File: src/rtl/prio_irq_encoder.sv
`default_nettype none
// ============================================================================
// prio_irq_encoder : sticky, maskable request capture with fixed or
//                    round-robin priority selection and a valid/ready output.
// Revision 1.0
// ============================================================================
module prio_irq_encoder #(
    parameter int N       = 8,
    parameter int W       = $clog2(N),
    parameter bit RR_MODE = 1'b0
) (
    input  logic         clk,
    input  logic         rst_n,
    input  logic [N-1:0] req,
    input  logic [N-1:0] mask,
    output logic [W-1:0] idx,
    output logic         valid,
    input  logic         ready,
    output logic [N-1:0] pending,
    output logic         any_pending
);

    localparam logic [0:0] S_IDLE    = 1'b0;
    localparam logic [0:0] S_PRESENT = 1'b1;

    logic [0:0]   state_q, state_d;
    logic [N-1:0] pending_q, pending_d;
    logic [W-1:0] idx_q, idx_d;
    logic [W-1:0] ptr_q, ptr_d;
    logic [W-1:0] sel;
    logic [N-1:0] clr;
    logic         accept;
    logic         found;
    int           cand;
    logic [W-1:0] cand_w;

    assign accept = (state_q == S_PRESENT) && ready;
    assign clr    = accept ? ({{(N-1){1'b0}}, 1'b1} << idx_q) : '0;

    // Set wins over clear so a request still high in its accept cycle re-pends.
    assign pending_d = (pending_q & ~clr) | (req & mask);
    assign ptr_d     = !accept ? ptr_q : ((idx_q == '0) ? W'(N - 1) : idx_q - 1'b1);

    always_comb begin
        sel    = '0;
        found  = 1'b0;
        cand   = 0;
        cand_w = '0;
        if (RR_MODE) begin
            // Walk downward from ptr with wrap; the first pending bit wins.
            for (int i = 0; i < N; i++) begin
                cand = int'(ptr_q) - i;
                if (cand < 0) begin
                    cand = cand + N;
                end
                cand_w = W'(cand);
                if (!found && pending_q[cand_w]) begin
                    found = 1'b1;
                    sel   = cand_w;
                end
            end
        end else begin
            for (int i = 0; i < N; i++) begin
                if (pending_q[i]) begin
                    sel = W'(i);
                end
            end
        end
    end

    always_ff @(posedge clk) begin
        if (!rst_n) begin
            state_q   <= S_IDLE;
            pending_q <= '0;
            idx_q     <= '0;
            ptr_q     <= W'(N - 1);
        end else begin
            state_q   <= state_d;
            pending_q <= pending_d;
            idx_q     <= idx_d;
            ptr_q     <= ptr_d;
        end
    end

    always_comb begin
        state_d = state_q;
        idx_d   = idx_q;
        case (state_q)
            S_IDLE: begin
                if (pending_q != '0) begin
                    idx_d   = sel;
                    state_d = S_PRESENT;
                end
            end
            S_PRESENT: begin
                if (ready) begin
                    state_d = S_IDLE;
                end
            end
            default: state_d = S_IDLE;
        endcase
    end

    always_comb begin
        valid       = (state_q == S_PRESENT);
        idx         = idx_q;
        pending     = pending_q;
        any_pending = |pending_q;
    end

endmodule
`default_nettype wire

File: config.mk
export PLATFORM = ihp-sg13g2
export DESIGN_NAME = prio_irq_encoder
export DESIGN_NICKNAME = d
export VERILOG_FILES = /design/src/rtl/prio_irq_encoder.sv
export SDC_FILE = /design/constraint.sdc
export NUM_CORES = 1
export LEC_CHECK = 0
export BUFFER_PORTS_ARGS = -buffer_cell sg13g2_buf_2
export CAP_MARGIN = 0
export CORE_AREA = 22 22 85 88
export DETAILED_ROUTE_END_ITERATION = 8
export DIE_AREA = 0 0 107 110
export PLACE_DENSITY = 0.5
export SLEW_MARGIN = 20
export SYNTH_ARGS = -nofsm -noshare
export SYNTH_HDL_FRONTEND = slang
export SYNTH_SLANG_ARGS = --single-unit
File: constraint.sdc
create_clock -name clk -period 1 [get_ports clk]
set_clock_uncertainty 0.1 [all_clocks]
set_input_delay 0.05 -clock clk [delete_from_list [all_inputs] [get_ports clk]]
set_output_delay 0.05 -clock clk [all_outputs]
set_load 0.03 [all_outputs]
==> results of run 1 <==
-- layout make-up --
| cell class | count | area, um^2 |
|---|---|---|
| clock buffer | 4 | 34.5 |
| fill | 249 | 2160 |
| inverter | 3 | 16.3 |
| multi-input combinational | 51 | 497 |
| sequential | 12 | 597 |
| tie | 12 | 87.1 |
| timing repair buffer | 59 | 653 |
-- cells by family after synthesis --
| family | after synthesis | share of synthesized area, % |
|---|---|---|
| buffers and inverters | 3 | 1.49 |
| and+or+nand+nor | 28 | 24.4 |
| other | 1 | 0.660 |
| AOI/OAI and AO/OA | 23 | 20.0 |
| DFF | 12 | 53.5 |
-- registers in the layout, indices dropped and copies added, names as in the netlist --
signal / count
valid: 1
pending: 8
idx: 3
-- cells in the mapped netlist --
cell type and n:
nor3_1 1, a21oi_1 8, and2_1 1, nand3_1 1
inv_1 3, dfrbpq_1 12, nand2_1 8, o21ai_1 11
nand3b_1 1, nor2_1 4, or3_1 2, a21oi_2 1
tiehi 1, or2_1 2, nor4_2 2, nand2b_1 4
a22oi_1 3, nor2b_1 2
-- report_power, final --
group | switching, mW | internal [mW]
registers | 0.0327 | 0.696
clock network | 0.101 | 0.0713
logic | 0.127 | 0.133
-- layout by cell type, fill, tap and decap left out, types with 2 or more instances in the layout --
cell type       n
a21oi_1         7
a21oi_2         2
a22oi_1         3
buf_1          11
buf_2          33
dfrbpq_1        7
dfrbpq_2        5
dlygate4sd3_1  18
inv_1           3
nand2_1         7
nand2b_1        4
nor2_1          4
nor2b_1         2
nor4_2          2
o21ai_1        11
or2_1           2
or3_1           2
tiehi          12
-- layer usage --
layer   wire length [um]  part of all wire, %  global-route usage (%)
Metal2              1750                   57                    9.60
Metal3              1260                   41                    5.48
Metal4                34                  1.1                       0
Metal5                 0                    0                       0
-- through the flow --
stage | worst slack (ns) | area [um^2]
floorplan | 0.00289 | 1190
global placement | 0.0738 | 1530
detailed placement | 0.0658 | 1530
CTS | 0.000871 | 1860
global route | -0.0126 | 1890
finish | 0.0178 | 1890
-- timing repair --
action / 4_1_cts / 5_1_grt
hold buffers: 18 / 3
hold endpoints to repair: 11 / 3
setup buffers: 0 / 3
endpoints found under the setup margin: 0 / 6
resized for setup: 0 / 3
-- worst max path at each step --
stage               start     endpoint  slack [ns]  cells after the start
5_1_grt        pending[5]  any_pending       -0.01                      3
3_5_place_dp   pending[5]       idx[1]        0.07                      4
4_1_cts        pending[3]  any_pending      0.0009                      3
2_1_floorplan  pending[1]        valid       0.003                      4
6_report           req[5]   pending[5]        0.02                      5
3_3_place_gp   pending[3]       idx[1]        0.07                      4
-- worst min-delay path, cell delays in order, from the launching register on --
cell	delay (ns)
dfrbpq_2	0.21
a22oi_1	0.06
nor2_1	0.04
==> reports/results.ini, run 1 <==
[setup_path]
start_kind = input pin
path_cells = dlygate4sd3_1 > buf_2 > nand2_1 > dlygate4sd3_1 > a21oi_1
crit_top_cell = dlygate4sd3_1
r2r_slack_ns = 0.06
critPathTopFamily = buffers and inverters
critPathKind = input pin to register
r2r_cells = 5
critPathMaxFanout = 1
cpMaxStageDelayCell = dlygate4sd3_1
crit_buf_inv = 3
cp.required_ns = 0.95
worst_setup_path_end_kind = register
arrival_ns = 0.93
timing.rr.end = idx[2]
r2r_start = pending[3]
critPathMaxStageDelay_ns = 0.37

[sta]
drv_fanout = 0
grt_setup_unrepaired = true
slew_headroom_pct = 92.1
setup_violations = 0
drv_slew = 0
fin_crit_sh_pct = 98.2
whs_ns = 0.239
final_hold_viol_count = 0
tightest_slew_ns = 0.197
period_minus_slack_ns = 0.982
tns_ns = 0
fmax_ghz = 1.02

[finish]
instances_no_fill = 141
area_delta_synth_final_pct = 71.5
antennaDiodeCount = 0
layout-drive-gt1-share_pct = 31.2
finish.utilization_pct = 46.7
final_nets = 161

[route]
drtPass1Iterations = 4
wirelength_um = 3040
drt-vias-per-instance = 4.79
drc = 0
postRouteAntennaNets = 0
dr_total_vias = 675
wl_per_cell_um = 21.6
first_iter_violations = 46

[placed_design]
dpl.cell_count = 117
io_buffers = 31
hpwl_um = 2370
globalplace.congestion = 0.492

[global_route]
grt_max_degree = 8
overflow = 0
grt_pass1_wl_um = 4550
first_global_vias = 697
antenna_found_initial = 0
grt_usage_pct = 3.66

[floorplanning]
die_area_um2 = 11800
nWellTaps = 0
core-area_um2 = 4040
dieWidth_um = 107
rows = 17
fp.dieH_um = 110
initial_core_util_pct = 27.2
io-pin-count = 32

[min_path]
worstHoldPathCells = 2
min_to = pending[0]
hp-start = pending[0]
worstHoldPathType = register to register

[clocking]
htreeDepth = 1
cts_made_buffers = 3
cts_sinks = 12
clk_latency_ns = 0.17
clock_path_buffers = 2
cts_tree = built
cts.clk_slew.worst_paths_ns = 0.06
cts_root_buffer = buf_2

[synth]
ys_seq_elements = 12
synth_top_area_share_pct = 53.5
ys_types = 18
syn-instance-count = 67
yosysTopAreaCell = dfrbpq_1
netlist_area_um2 = 1100
ys_warn_count = 1
synth.area.top_cells = dfrbpq_1, o21ai_1, a21oi_1
syn_area_per_cell_um2 = 16.4
synth.yosys.seq_area_share_pct = 53.5

[pwr]
cellLeakagePower_nw = 148
ir_drop_v = 0.00744
power.total_mw = 1.16
power_density_nw_per_um2 = 616

[flow_run]
cap_viol_max_count = 0

[run_status]
status = complete, no violations

Power figures use the tool's default switching activity.
==> run 2, diff against run 1 <==
--- a/config.mk
+++ b/config.mk
@@ -10,7 +10,7 @@
 export CORE_AREA = 22 22 85 88
 export DETAILED_ROUTE_END_ITERATION = 8
 export DIE_AREA = 0 0 107 110
-export PLACE_DENSITY = 0.5
+export PLACE_DENSITY = 0.57
 export SLEW_MARGIN = 20
 export SYNTH_ARGS = -nofsm -noshare
 export SYNTH_HDL_FRONTEND = slang
==> run 2 against run 1 <==
  * Global-route usage about the same
  * Core utilization up 0.54 points
  * Sequential cell count stayed put
  * Worst setup slack worse by 0.00071 ns
  * First-iteration DRC count grew 13%
  * Count of clock-buffer cells in the layout unchanged
  * Clock power about the same
  * Hold slack about the same
  * Fmax barely moved
  * Combinational power up 2%
  * Sequential share of layout area fell by 0.17 points
  * Register-to-register slack lost 0.02 ns
==> reports/results.ini, run 2 (synthesized netlist as in run 1, its figures left out) <==
[global_route]
first_global_vias = 694
grt_max_degree = 8
antenna_found_initial = 0
grt_pass1_wl_um = 4510
overflow = 0
grt_usage_pct = 3.68

[finish]
finish.utilization_pct = 47.2
largest_register_ffs = 8
area_delta_synth_final_pct = 73.4
final_nets = 163
fillerInstances = 270
final_cell_mix = buf_2, dlygate4sd3_1, buf_1
instances_no_fill = 143
layout_commonest_cell = buf_2
multi_input_area_um2 = 503
layout-drive-gt1-share_pct = 32.2
antennaDiodeCount = 0
regArea_um2 = 601

[setup_path]
critPathMaxStageDelay_ns = 0.37
start_kind = input pin
crit_top_cell = dlygate4sd3_1
worst_setup_path_end_kind = register
critPathKind = input pin to register
r2r_start = pending[5]
arrival_ns = 0.93
cpMaxStageDelayCell = dlygate4sd3_1
critPathMaxFanout = 1
path_cells = dlygate4sd3_1 > buf_2 > nand2_1 > dlygate4sd3_1 > a21oi_1
cp.required_ns = 0.95
crit_start = req[1]

[placed_design]
dpl.cell_count = 114
globalplace.congestion = 0.491
hpwl_um = 2300
io_buffers = 31
place_ws_ns = 0.0314

[sta]
tightest_slew_ns = 0.218
slew_headroom_pct = 91.3
drv_fanout = 0
final_hold_viol_count = 0
fin_crit_sh_pct = 98.3
fmax_ghz = 1.02
setup_violations = 0
drv_slew = 0
whs_ns = 0.239
grt_setup_unrepaired = true
period_minus_slack_ns = 0.983
setup_ws_ns = 0.0171

[floorplanning]
die_area_um2 = 11800
initial_core_util_pct = 27.2
rows = 17
fp.dieH_um = 110
nWellTaps = 0
io-pin-count = 32
dieWidth_um = 107
core-area_um2 = 4040

[clocking]
clock_path_buffers = 2
cts_sinks = 12
htreeDepth = 1
clk_latency_ns = 0.17
cts_tree = built
cts_made_buffers = 3
cts.clk_slew.worst_paths_ns = 0.07
cts_root_buffer = buf_2

[pwr]
power.total_mw = 1.16
ir_drop_v = 0.00291
cellLeakagePower_nw = 142
power_density_nw_per_um2 = 610

[route]
drt-vias-per-instance = 4.65
drtPass1Iterations = 4
wirelength_um = 3010
wl_per_cell_um = 21.1
drc = 0
postRouteAntennaNets = 0
dr_total_vias = 665
first_iter_violations = 52

[min_path]
worstHoldPathType = register to register
hp-start = pending[0]

[flow_run]
cap_viol_max_count = 0

[run_status]
status = complete, no violations

-- run 2: cell types whose count changed in the layout (fill, tap and decap cells not counted) --
cell / delta
buf_2: -1
dfrbpq_2: +2
a21oi_2: +1
dfrbpq_1: -2
buf_1: +3
a21oi_1: -1
-- run 2: layer usage --
layer / part of all wire, % / vias up / wire [um] / GRT usage, %
Metal5: 0 / - / 0 / 0
Metal4: 1.2 / 0 / 35 / 0
Metal3: 41 / 8 / 1230 / 5.41
Metal2: 58 / 273 / 1750 / 9.76
Metal1: - / 384 / - / -
-- run 2: where the power goes --
group / switching [mW] / internal [mW]
sequential: 0.0309 / 0.698
clock: 0.0990 / 0.0713
combinational: 0.130 / 0.135
-- run 2: worst paths after layout --
check / end / slack [ns] / depth (start not counted)
max: pending[1] / 0.02 / 5
min: pending[0] / 0.24 / 2
min reg2reg: pending[0] / 0.24 / 2
max reg2reg: idx[0] / 0.04 / 4
-- run 2: layout make-up --
| type | instances | share of cell area (%) |
|---|---|---|
| flip-flops and latches | 12 | 31.5 |
| tie cells | 12 | 4.57 |
| repair buffers | 61 | 34.9 |
| multi-input cells | 51 | 26.4 |
| clock buffers | 4 | 1.81 |
| inverters | 3 | 0.856 |
-- run 2: stage by stage --
stage               setup TNS, ns  cell area [um^2]
CTS                             0              1870
detailed placement              0              1510
global route              -0.0579              1910
finish                          0              1910
global placement                0              1510
floorplan                       0              1190
-- run 2: what timing repair did --
| item | 4_1_cts | 5_1_grt |
|---|---|---|
| setup endpoints to repair | 1 | 9 |
| pin swaps | 1 | 7 |
| gates resized for setup | 1 | 4 |
| setup buffers | 3 | 5 |
| endpoints found under the hold margin | 11 | 4 |
| hold buffers | 18 | 4 |
-- run 2: worst max-delay path, delay by kind of cell --
kind                   cells  cell delay, ns
AOI/OAI and AO/OA          1            0.06
buffers and inverters      3            0.78
and+or+nand+nor            1            0.04
==> run 3, diff against run 2 <==
--- a/config.mk
+++ b/config.mk
@@ -11,6 +11,7 @@
 export DETAILED_ROUTE_END_ITERATION = 8
 export DIE_AREA = 0 0 107 110
 export PLACE_DENSITY = 0.57
+export RECOVER_POWER = 100
 export SLEW_MARGIN = 20
 export SYNTH_ARGS = -nofsm -noshare
 export SYNTH_HDL_FRONTEND = slang
==> run 3 against run 2 <==
  * Routed wire length hardly changed
  * Highest routed layer unchanged
  * Hold slack barely moved
  * Final area shrank 0.95%
==> reports/results.ini, run 3 (synthesized netlist as in run 1, its figures left out) <==
[run_status]
status = complete, no violations

[floorplanning]
core-area_um2 = 4040
rows = 17
nWellTaps = 0
initial_core_util_pct = 27.2
die_area_um2 = 11800
io-pin-count = 32
dieWidth_um = 107
fp.dieH_um = 110

[pwr]
p_switching_mw = 0.261
power_density_nw_per_um2 = 613
power.total_mw = 1.16
clkPwrFrac_pct = 14.9
switching_share_pct = 22.5
p_seq_share_pct = 63.0
ir_drop_v = 0.00251
p_comb_share_pct = 22.2
internal_power_mw = 0.897
cellLeakagePower_nw = 141

[clocking]
cts_root_buffer = buf_2
cts_tree = built
cts_made_buffers = 3
clk_latency_ns = 0.17
cts.clk_slew.worst_paths_ns = 0.07
htreeDepth = 1
clock_path_buffers = 2
cts_sinks = 12

[sta]
drv_fanout = 0
grt_setup_unrepaired = true
whs_ns = 0.238
final_hold_viol_count = 0
setup_ws_ns = 0.0171
tns_ns = 0
drv_slew = 0
period_minus_slack_ns = 0.983
fin_crit_sh_pct = 98.3
tightest_slew_ns = 0.218
fmax_ghz = 1.02
slew_headroom_pct = 91.3
setup_violations = 0

[finish]
largest_register_ffs = 8
layout_commonest_cell = buf_1
final_nets = 163
layout-drive-gt1-share_pct = 25.2
area_delta_synth_final_pct = 71.8
antennaDiodeCount = 0
design_area_um2 = 1890
final_cell_mix = buf_1, buf_2, dlygate4sd3_1

[setup_path]
arrival_ns = 0.93
cp.required_ns = 0.95
critPathMaxFanout = 1
worst_setup_path_end_kind = register
start_kind = input pin
critPathKind = input pin to register

[global_route]
grt_usage_pct = 3.68
grt_pass1_wl_um = 4510
grt_max_degree = 8
grt.busiest_layer = Metal2
first_global_vias = 694
antenna_found_initial = 0
use_metal4_pct = 0
overflow = 0
grt_use_metal3_pct = 5.41
metal2_usage_pct = 9.76

[route]
drc = 0
drt-vias-per-instance = 4.68
wirelength_um = 3010
dr_total_vias = 669
wl_per_cell_um = 21.1
drtPass1Iterations = 4
postRouteAntennaNets = 0
first_iter_violations = 55

[min_path]
worstHoldPathType = register to register

[placed_design]
placed_area_um2 = 1510
place_ws_ns = 0.0314
io_buffers = 31
globalplace.congestion = 0.491
hpwl_um = 2300

[flow_run]
cap_viol_max_count = 0

run 3: cell types whose count changed in the layout (fill, tap and decap cells not counted):
cell	change
buf_2	-10
buf_1	+10
run 3: power by group through the flow:
stage	combinational [mW]	clock, mW	sequential, mW
2_1_floorplan	0.0825	0	0.774
3_3_place_gp	0.205	0	0.742
3_5_place_dp	0.206	0	0.743
4_1_cts	0.256	0.182	0.728
5_1_grt	0.282	0.197	0.733
6_report	0.257	0.172	0.729
run 3: worst max-delay path: stages:
cell	delay, ns
dlygate4sd3_1	0.34
buf_2	0.07
nand2_1	0.04
dlygate4sd3_1	0.37
a21oi_1	0.06
run 3: per-stage QoR:
stage,cells,util [%]
2_1_floorplan,78,-
3_3_place_gp,114,37.4
3_5_place_dp,114,37.4
4_1_cts,139,46.2
5_1_grt,143,46.7
6_report,143,46.7
run 3: worst paths after layout:
path | from | to | slack, ns | cells past startpoint
worst max-delay path | req[1] | pending[1] | 0.02 | 5
worst max register to register | pending[5] | idx[0] | 0.04 | 4
worst min register to register | pending[0] | pending[0] | 0.24 | 2
worst min-delay path | pending[0] | pending[0] | 0.24 | 2
run 3: area by class of cell:
class | count | area [um^2]
fill | 276 | 2150
timing repair buffer | 61 | 648
sequential | 12 | 601
multi-input combinational | 51 | 503
tie | 12 | 87.1
clock buffer | 4 | 34.5
inverter | 3 | 16.3
run 3: metal layers:
metal	vias to the layer above	wire [um]
Metal1	384	-
Metal2	275	1730
Metal3	10	1230
Metal4	0	56
Metal5	-	0
run 3: what timing repair did:
action,in CTS,in global routing
setup buffers,3,5
hold endpoints to repair,11,4
pin swaps,1,7
gates resized for setup,1,4
endpoints found under the setup margin,1,9
hold buffers,18,4
cloned,0,0
